==> src/rtl/uart_tx_engine.sv <==
// rtl/uart_tx_engine.sv - 8N1 UART transmitter fed from a show-ahead FIFO, mode-selected baud.
// Optional even/odd parity bit when UART_TX_PARITY_EN is defined.
module uart_tx_engine #(
  parameter int CLK_FREQ = 50000000
) (
  input  logic       clk,
  input  logic       rst,
  input  logic [7:0] data_in,
  input  logic       data_valid,
  output logic       data_ready,
  input  logic [3:0] mode,
`ifdef UART_TX_PARITY_EN
  input  logic [1:0] parity_mode,
`endif
  output logic       tx_line,
  output logic       busy
);

  function automatic int baud_div(input int baud);
    return (CLK_FREQ + baud / 2) / baud;
  endfunction

  localparam int DIV_MAX = baud_div(4800);
  localparam int CW      = (DIV_MAX > 1) ? $clog2(DIV_MAX) : 1;

  typedef logic [CW-1:0] cnt_t;

  // Terminal count (DIV-1) per mode code, fixed at elaboration.
  localparam cnt_t LAST_4800   = cnt_t'(baud_div(4800) - 1);
  localparam cnt_t LAST_9600   = cnt_t'(baud_div(9600) - 1);
  localparam cnt_t LAST_19200  = cnt_t'(baud_div(19200) - 1);
  localparam cnt_t LAST_38400  = cnt_t'(baud_div(38400) - 1);
  localparam cnt_t LAST_57600  = cnt_t'(baud_div(57600) - 1);
  localparam cnt_t LAST_115200 = cnt_t'(baud_div(115200) - 1);
  localparam cnt_t LAST_230400 = cnt_t'(baud_div(230400) - 1);
  localparam cnt_t LAST_460800 = cnt_t'(baud_div(460800) - 1);
  localparam cnt_t LAST_921600 = cnt_t'(baud_div(921600) - 1);

  function automatic cnt_t last_count(input logic [3:0] code);
    case (code)
      4'd0:    return LAST_4800;
      4'd1:    return LAST_9600;
      4'd2:    return LAST_19200;
      4'd3:    return LAST_38400;
      4'd4:    return LAST_57600;
      4'd5:    return LAST_115200;
      4'd6:    return LAST_230400;
      4'd7:    return LAST_460800;
      4'd8:    return LAST_921600;
      default: return LAST_9600;
    endcase
  endfunction

  typedef enum logic [2:0] {
    S_IDLE,
    S_START,
    S_DATA,
`ifdef UART_TX_PARITY_EN
    S_PARITY,
`endif
    S_STOP
  } state_t;

  state_t     state_q, state_d;
  logic [7:0] shift_q, shift_d;
  logic [2:0] bit_cnt_q, bit_cnt_d;
  cnt_t       baud_cnt_q, baud_cnt_d;
  logic [3:0] mode_q, mode_d;
  logic       ready_q, ready_d;
  logic       tx_q, tx_d;
  logic       bit_done;
`ifdef UART_TX_PARITY_EN
  logic       par_en_q, par_en_d;
  logic       par_bit_q, par_bit_d;
`endif

  assign bit_done = (baud_cnt_q == last_count(mode_q));

  // tx_d is derived from the next state so the line is driven straight from a flop.
  always_comb begin
    state_d    = state_q;
    shift_d    = shift_q;
    bit_cnt_d  = bit_cnt_q;
    baud_cnt_d = baud_cnt_q + cnt_t'(1);
    mode_d     = mode_q;
    ready_d    = 1'b0;
    tx_d       = tx_q;
`ifdef UART_TX_PARITY_EN
    par_en_d   = par_en_q;
    par_bit_d  = par_bit_q;
`endif
    case (state_q)
      S_IDLE: begin
        tx_d       = 1'b1;
        baud_cnt_d = '0;
        if (data_valid) begin
          shift_d   = data_in;
          mode_d    = mode;
          bit_cnt_d = 3'd0;
          ready_d   = 1'b1;
          tx_d      = 1'b0;
          state_d   = S_START;
`ifdef UART_TX_PARITY_EN
          par_en_d  = ^parity_mode;
          par_bit_d = (^data_in) ^ parity_mode[1];
`endif
        end
      end
      S_START: begin
        if (bit_done) begin
          baud_cnt_d = '0;
          tx_d       = shift_q[0];
          state_d    = S_DATA;
        end
      end
      S_DATA: begin
        if (bit_done) begin
          baud_cnt_d = '0;
          shift_d    = {1'b0, shift_q[7:1]};
          bit_cnt_d  = bit_cnt_q + 3'd1;
          if (bit_cnt_q == 3'd7) begin
`ifdef UART_TX_PARITY_EN
            if (par_en_q) begin
              tx_d    = par_bit_q;
              state_d = S_PARITY;
            end else begin
              tx_d    = 1'b1;
              state_d = S_STOP;
            end
`else
            tx_d    = 1'b1;
            state_d = S_STOP;
`endif
          end else begin
            tx_d = shift_q[1];
          end
        end
      end
`ifdef UART_TX_PARITY_EN
      S_PARITY: begin
        if (bit_done) begin
          baud_cnt_d = '0;
          tx_d       = 1'b1;
          state_d    = S_STOP;
        end
      end
`endif
      S_STOP: begin
        if (bit_done) begin
          baud_cnt_d = '0;
          tx_d       = 1'b1;
          state_d    = S_IDLE;
        end
      end
      default: begin
        baud_cnt_d = '0;
        tx_d       = 1'b1;
        state_d    = S_IDLE;
      end
    endcase
  end

  always_ff @(posedge clk) begin
    if (rst) begin
      state_q    <= S_IDLE;
      shift_q    <= '0;
      bit_cnt_q  <= '0;
      baud_cnt_q <= '0;
      mode_q     <= '0;
      ready_q    <= 1'b0;
      tx_q       <= 1'b1;
`ifdef UART_TX_PARITY_EN
      par_en_q   <= 1'b0;
      par_bit_q  <= 1'b0;
`endif
    end else begin
      state_q    <= state_d;
      shift_q    <= shift_d;
      bit_cnt_q  <= bit_cnt_d;
      baud_cnt_q <= baud_cnt_d;
      mode_q     <= mode_d;
      ready_q    <= ready_d;
      tx_q       <= tx_d;
`ifdef UART_TX_PARITY_EN
      par_en_q   <= par_en_d;
      par_bit_q  <= par_bit_d;
`endif
    end
  end

  assign data_ready = ready_q;
  assign tx_line    = tx_q;
  assign busy       = (state_q != S_IDLE);

endmodule

==> config.mk <==
export PLATFORM = asap7
export DESIGN_NAME = uart_tx_engine
export DESIGN_NICKNAME = d
export VERILOG_FILES = /design/src/rtl/uart_tx_engine.sv
export SDC_FILE = /design/constraint.sdc
export NUM_CORES = 1
export LEC_CHECK = 0
export BUFFER_PORTS_ARGS = -buffer_cell BUFx2_ASAP7_75t_R
export CORE_ASPECT_RATIO = 0.7
export CORE_MARGIN = 1.5
export CORE_UTILIZATION = 55
export CORNER = TC
export CTS_CLUSTER_DIAMETER = 10
export DETAILED_ROUTE_END_ITERATION = 6
export GPL_TIMING_DRIVEN = 0
export PLACE_DENSITY = 0.85
export SETUP_SLACK_MARGIN = 2.0
export SYNTH_ARGS = -nofsm -noshare
export SYNTH_HDL_FRONTEND = slang
export SYNTH_SLANG_ARGS = --single-unit
==> constraint.sdc <==
# times in ps, capacitances in fF
create_clock -name clk -period 995 [get_ports clk]
set_input_delay 99.5 -clock clk [delete_from_list [all_inputs] [get_ports clk]]
set_output_delay 99.5 -clock clk [all_outputs]
set_load 1 [all_outputs]
==> metrics.yaml, run 1 <==
yosys_warnings: 1
cp.arrival_ps: 404
post_cts.repair.setup_buffers: 0
fin_util_pct: 63.9
drive_gt1_share_pct: 36.5
switching_power_mw: 0.0310
antenna_left: 0
synth_area_leader_cell: "DFFHQNx1"
outcome: "finished clean"
io_pins: 18
seqPwrFrac_pct: 55.5
fmax_ghz: 2.81
holdCritPathClass: "register to register"
fin_skew_ps: 6.86
syn-num-nets: 250
die_height_um: 9.47
slew_headroom_pct: 68.5
wl_per_cell_um: 1.58
dr_wl_m4_um: 41
period_needed_ps: 356
place_ws_ps: 626
cp.required_ps: 1044
grt.total_usage_pct: 5.33
vias_per_cell: 6.83
max_stage_delay_ps: 79
die_w_um: 12.2
endpoint_kind: "register"
clk_latency_ps: 60
ys_top_cells_by_area: "DFFHQNx1 42%, XOR2x2 6.3%, NAND2x1 5.6%, OA211x2 4.3%, AND3x1 4.0%"
drt_iter0_markers: 83
clock-root-buffer: "BUFx2"
avgSynthCellArea_sq_um: 0.140
finalNetCount: 274
gp_congestion: 0.518
area_delta_synth_final_pct: 10.9
routed-via-count: 2091
p_leak_nw: 29.5
first_global_vias: 1855
p_int_mw: 0.0814
dp_cells: 298
tightest_slew_ps: 101
dpl.hpwl_um: 374
reg2reg_slack_ps: 639
synth_top_cell_area_share_pct: 41.7
critPathBufInv: 0
drcViolationCount: 0
synthesis.area_sq_um: 32.9
io_buffer_count: 17
ctsResizeCount: 0
ff2ff_path_depth: 6
placed_area_sq_um: 35.5
cts_max_level: 2
ir_drop_mv: 1.32
crit_slowest_cell: "DFFHQNx1"
setup_viol: 0
design_area_sq_um: 36.5
fillers: 294
grt_overflow: 0
hold_depth: 1
synth_cell_types: 33
startpoint_type: "register"
critical_path_class: "register to register"
fin_setup_tns_ps: 0
ys_seq_area_share_pct: 41.7
final_max_slew_viol_count: 0
layoutNonFillerInstCount: 306
rsz0062_at_grt: "no"
clockBufferDepth: 2
path_cells: "OR5x1 > OR5x1 > OR3x1 > OR3x1 > XOR2x2 > AND2x4"
fin_ws_ps: 639
num_antenna_cells: 0
power_frac_clock_pct: 27.3
wl_um: 483
critPathTopFamily: "simple AND/OR/NAND/NOR gates"
r2r-end: "baud_cnt_q[13]"
die_area_sq_um: 116
num_rows: 23
max_cap_viol_count: 0
min_from: "shift_q[4]"
worst-path-max-fanout: 5
pwr-share-comb_pct: 17.1
hold_violations: 0
switching_share_pct: 27.5
yosys_register_bits: 47
synth_cells: 235
worstHoldEndpoint: "shift_q[4]"
clock_sinks: 47
numCtsBuffers: 5
drt-m2-wl_um: 233
fin_crit_sh_pct: 35.8
firstDrtPassIters: 3
powerDensity_nw_per_um2: 3090
rr_startpoint: "baud_cnt_q[1]"
hold_buffers: 0
wl_m3_um: 194
start_util_pct: 57.7
grt_max_degree: 17
core_sq_um: 57.0
cts_tree: "built"
grt_pass1_wl_um: 811
clk_pin_slew_ps: 48
==> cell type report <==
class / count / area [sq um] / share of cell area [%]
plain buffers: 12 / 0.919 / 2.52
clock buffers: 6 / 0.569 / 1.56
clock inverters: 2 / 0.423 / 1.16
inverters: 20 / 0.904 / 2.48
multi-input cells: 156 / 17.4 / 47.6
flip-flops and latches: 47 / 13.7 / 37.6
well taps: 46 / 1.34 / 3.68
repair buffers: 17 / 1.24 / 3.40
==> synth_stat cells, drive strengths merged <==
library cell	n
DFFHQN	47
NAND3	1
OR4	4
AND4	3
OAI22	2
AO22	1
AOI211	6
AO32	3
AND2	9
OR2	4
INV	20
NOR2	15
AND3	15
OR5	3
NOR3	3
OAI21	4
XNOR2	2
AO221	1
OA31	2
XOR2	13
OR3	11
OA211	12
BUF	12
NAND2	21
AOI21	3
OA222	1
OA21	11
MAJ	1
AO21	5
==> logic make-up after synthesis <==
group / count (synthesis) / synth area share [%]
xor+xnor: 15 / 7.32
flops: 47 / 41.7
buf+inv: 32 / 5.54
simple gates: 89 / 25.7
fa+ha+maj: 1 / 0.399
compound gates: 51 / 19.3
==> how the worst max path moves through the flow <==
stage             startpoint        endpoint  cells after the start
2_1_floorplan  baud_cnt_q[1]  baud_cnt_q[13]                      6
3_3_place_gp      data_valid        register                      8
3_5_place_dp      data_valid        register                      8
4_1_cts        baud_cnt_q[1]  baud_cnt_q[13]                      6
5_1_grt        baud_cnt_q[1]  baud_cnt_q[13]                      6
6_report       baud_cnt_q[1]  baud_cnt_q[13]                      6
==> power by group through the flow <==
stage | clock network [mW] | logic (mW) | registers [mW]
floorplan | 0 | 0.0164 | 0.0648
global placement | 0 | 0.0191 | 0.0650
detailed placement | 0 | 0.0193 | 0.0650
CTS | 0.0310 | 0.0193 | 0.0625
global route | 0.0326 | 0.0201 | 0.0627
finish | 0.0307 | 0.0193 | 0.0625
==> routing by layer <==
| metal | global-route usage, % | vias up | share of wire, % |
|---|---|---|---|
| M1 | - | 858 | - |
| M2 | 13.8 | 1122 | 48 |
| M3 | 8.42 | 95 | 40 |
| M4 | 2.23 | 16 | 8.5 |
| M5 | 1.79 | 0 | 2.7 |
| M6 | 0 | 0 | 0 |
| M7 | 0 | - | 0 |
==> cells in the final DEF, fill, tap and decap left out <==
cell,netlist,layout
OAI22x1,2,2
NOR3x2,1,1
OA211x2,12,12
CKINVDCx5p33,0,1
AO22x1,1,1
OR3x1,11,11
AO221x1,1,1
AND2x4,1,1
BUFx3,3,3
NOR2x1,15,15
BUFx2,9,31
AOI211x1,6,6
INVx2,2,2
OR4x1,4,4
OR2x2,4,4
INVx5,0,1
AO32x1,3,3
OA21x2,11,11
OR5x1,3,3
AOI21x1,3,3
NAND2x1,21,21
AND4x1,3,3
BUFx10,0,1
AO21x1,5,5
DFFHQNx1,47,47
AND2x2,8,8
NOR3x1,2,2
OA222x2,1,1
MAJx2,1,1
INVx1,18,18
XNOR2x2,2,2
NAND3x1,1,1
OAI21x1,4,4
XOR2x2,13,13
OA31x2,2,2
AND3x1,15,15
==> metrics by stage <==
stage                     hold WS, ps  power, mW
final                            56.8      0.112
after global routing             54.1      0.115
after CTS                        57.1      0.113
after detailed placement         57.5     0.0843
after global placement           58.0     0.0841
after floorplan                  56.1     0.0813
No activity file was read; power rests on OpenSTA's default activity.
==> inputs of run 2 (changes only) <==
--- a/config.mk
+++ b/config.mk
@@ -8,12 +8,12 @@
 export BUFFER_PORTS_ARGS = -buffer_cell BUFx2_ASAP7_75t_R
 export CORE_ASPECT_RATIO = 0.7
 export CORE_MARGIN = 1.5
-export CORE_UTILIZATION = 55
+export CORE_UTILIZATION = 54
 export CORNER = TC
 export CTS_CLUSTER_DIAMETER = 10
 export DETAILED_ROUTE_END_ITERATION = 6
 export GPL_TIMING_DRIVEN = 0
-export PLACE_DENSITY = 0.85
+export PLACE_DENSITY = 0.86
 export SETUP_SLACK_MARGIN = 2.0
 export SYNTH_ARGS = -nofsm -noshare
 export SYNTH_HDL_FRONTEND = slang
==> constraint.sdc (replaced) <==
# times in ps, capacitances in fF
create_clock -name clk -period 290 [get_ports clk]
set_input_delay 29 -clock clk [delete_from_list [all_inputs] [get_ports clk]]
set_output_delay 29 -clock clk [all_outputs]
set_load 1 [all_outputs]
==> metrics.yaml, run 2 (synthesis gave the netlist of run 1 again) <==
vias_per_cell: 6.92
io_buffer_count: 17
drive_gt1_share_pct: 40.4
max_stage_delay_ps: 70
critical_path_class: "register to register"
numCtsBuffers: 5
hold_violations: 0
setup_viol: 28
design_area_sq_um: 38.2
use_m4_pct: 1.60
powerDensity_nw_per_um2: 9650
die_w_um: 12.3
drcViolationCount: 0
num_rows: 23
cts_tree: "built"
fin_crit_sh_pct: 112
cp.required_ps: 335
crit_slowest_cell: "DFFHQNx1"
dpl.hpwl_um: 401
io_pins: 18
endpoint_kind: "register"
fin_setup_tns_ps: -494
ff2ff_path_depth: 6
failed_checks: "negative setup slack"
max_cap_viol_count: 0
fin_util_pct: 66.2
first_global_vias: 2006
worst-path-max-fanout: 5
fin_ws_ps: -33.9
tightest_slew_ps: 69.7
busiest_layer: "M2"
grt.total_usage_pct: 6.18
grt_pass1_wl_um: 935
hold_depth: 3
clockBufferDepth: 2
place_ws_ps: -46.4
wl_per_cell_um: 1.81
clock_sinks: 47
start_util_pct: 57.0
routed-via-count: 2221
startpoint_type: "register"
fin_skew_ps: 5.24
outcome: "complete, but fails checks"
clk_latency_ps: 56
area_delta_synth_final_pct: 16.1
num_antenna_cells: 0
m3_usage_pct: 10.5
grt_util_m2_pct: 16.3
cts_max_level: 2
holdCritPathClass: "input port to register"
final_max_slew_viol_count: 0
finalNetCount: 290
fmax_ghz: 3.09
core_sq_um: 57.7
p_leak_nw: 33.2
final_common_cell: "DFFHQNx1"
grt_max_degree: 14
final_cell_mix: "47 x DFFHQNx1, 29 x BUFx2, 21 x NAND2x1, 18 x INVx1"
antenna_left: 0
firstDrtPassIters: 4
gp_congestion: 0.514
path_cells: "OR5x1 > OR5x1 > OR3x1 > OR3x1 > XOR2x2 > AND2x4"
ir_drop_mv: 4.27
clock-root-buffer: "BUFx2"
drt_iter0_markers: 74
rsz0062_at_grt: "yes"
clk_pin_slew_ps: 41
wl_um: 582
placed_area_sq_um: 35.7
reg2reg_slack_ps: -34
cp.arrival_ps: 369
period_needed_ps: 324
grt_overflow: 0
die_height_um: 9.53
slew_headroom_pct: 78.2
die_area_sq_um: 117
-- run 2: report_power, final --
part / total [mW] / internal [mW] / switching (mW)
registers: 0.215 / 0.208 / 0.00618
clock network: 0.0819 / 0.0226 / 0.0594
logic: 0.0719 / 0.0373 / 0.0346
-- run 2: layout make-up --
| type | instances | area, sq um |
|---|---|---|
| well taps | 46 | 1.34 |
| repair buffers | 32 | 2.71 |
| clock inverters | 1 | 0.0729 |
| fillers | 278 | 19.5 |
| plain buffers | 11 | 1.09 |
| inverters | 20 | 0.919 |
| clock buffers | 6 | 0.437 |
| flip-flops and latches | 47 | 13.7 |
| multi-input cells | 158 | 17.9 |
-- run 2: critical path, delay by kind of cell, from the launching register on --
kind                      cells  cell delay (ps)
xor gates and xnor gates      1               36
and+or+nand+nor               5              206
DFF                           1               70
-- run 2: worst paths after layout --
check                startpoint              to
setup / recovery  baud_cnt_q[2]  baud_cnt_q[13]
hold reg to reg      shift_q[2]      shift_q[2]
setup reg to reg  baud_cnt_q[2]  baud_cnt_q[13]
hold / removal       data_in[7]      shift_q[7]
-- run 2: timing repair --
item / 4_1_cts / 5_1_grt
setup buffers: 12 / 0
setup endpoints to repair: 31 / 35
gates cloned: 4 / 0
endpoints found under the hold margin: 1 / 0
resized for setup: 10 / 5
pin swaps: 17 / 16
hold buffers: 1 / 0
-- run 2: per-layer routing --
layer  up-vias  wire [um]
M7           -          0
M6           0          0
M5           0         15
M4          19         63
M3         133        245
M2        1178        259
M1         891          -
-- run 2: metrics by stage --
stage,power (mW),cells,hold WS (ps)
2_1_floorplan,0.279,235,40.3
3_3_place_gp,0.289,298,57.8
3_5_place_dp,0.290,298,57.8
4_1_cts,0.368,322,7.63
5_1_grt,0.377,321,6.29
6_report,0.368,321,7.86
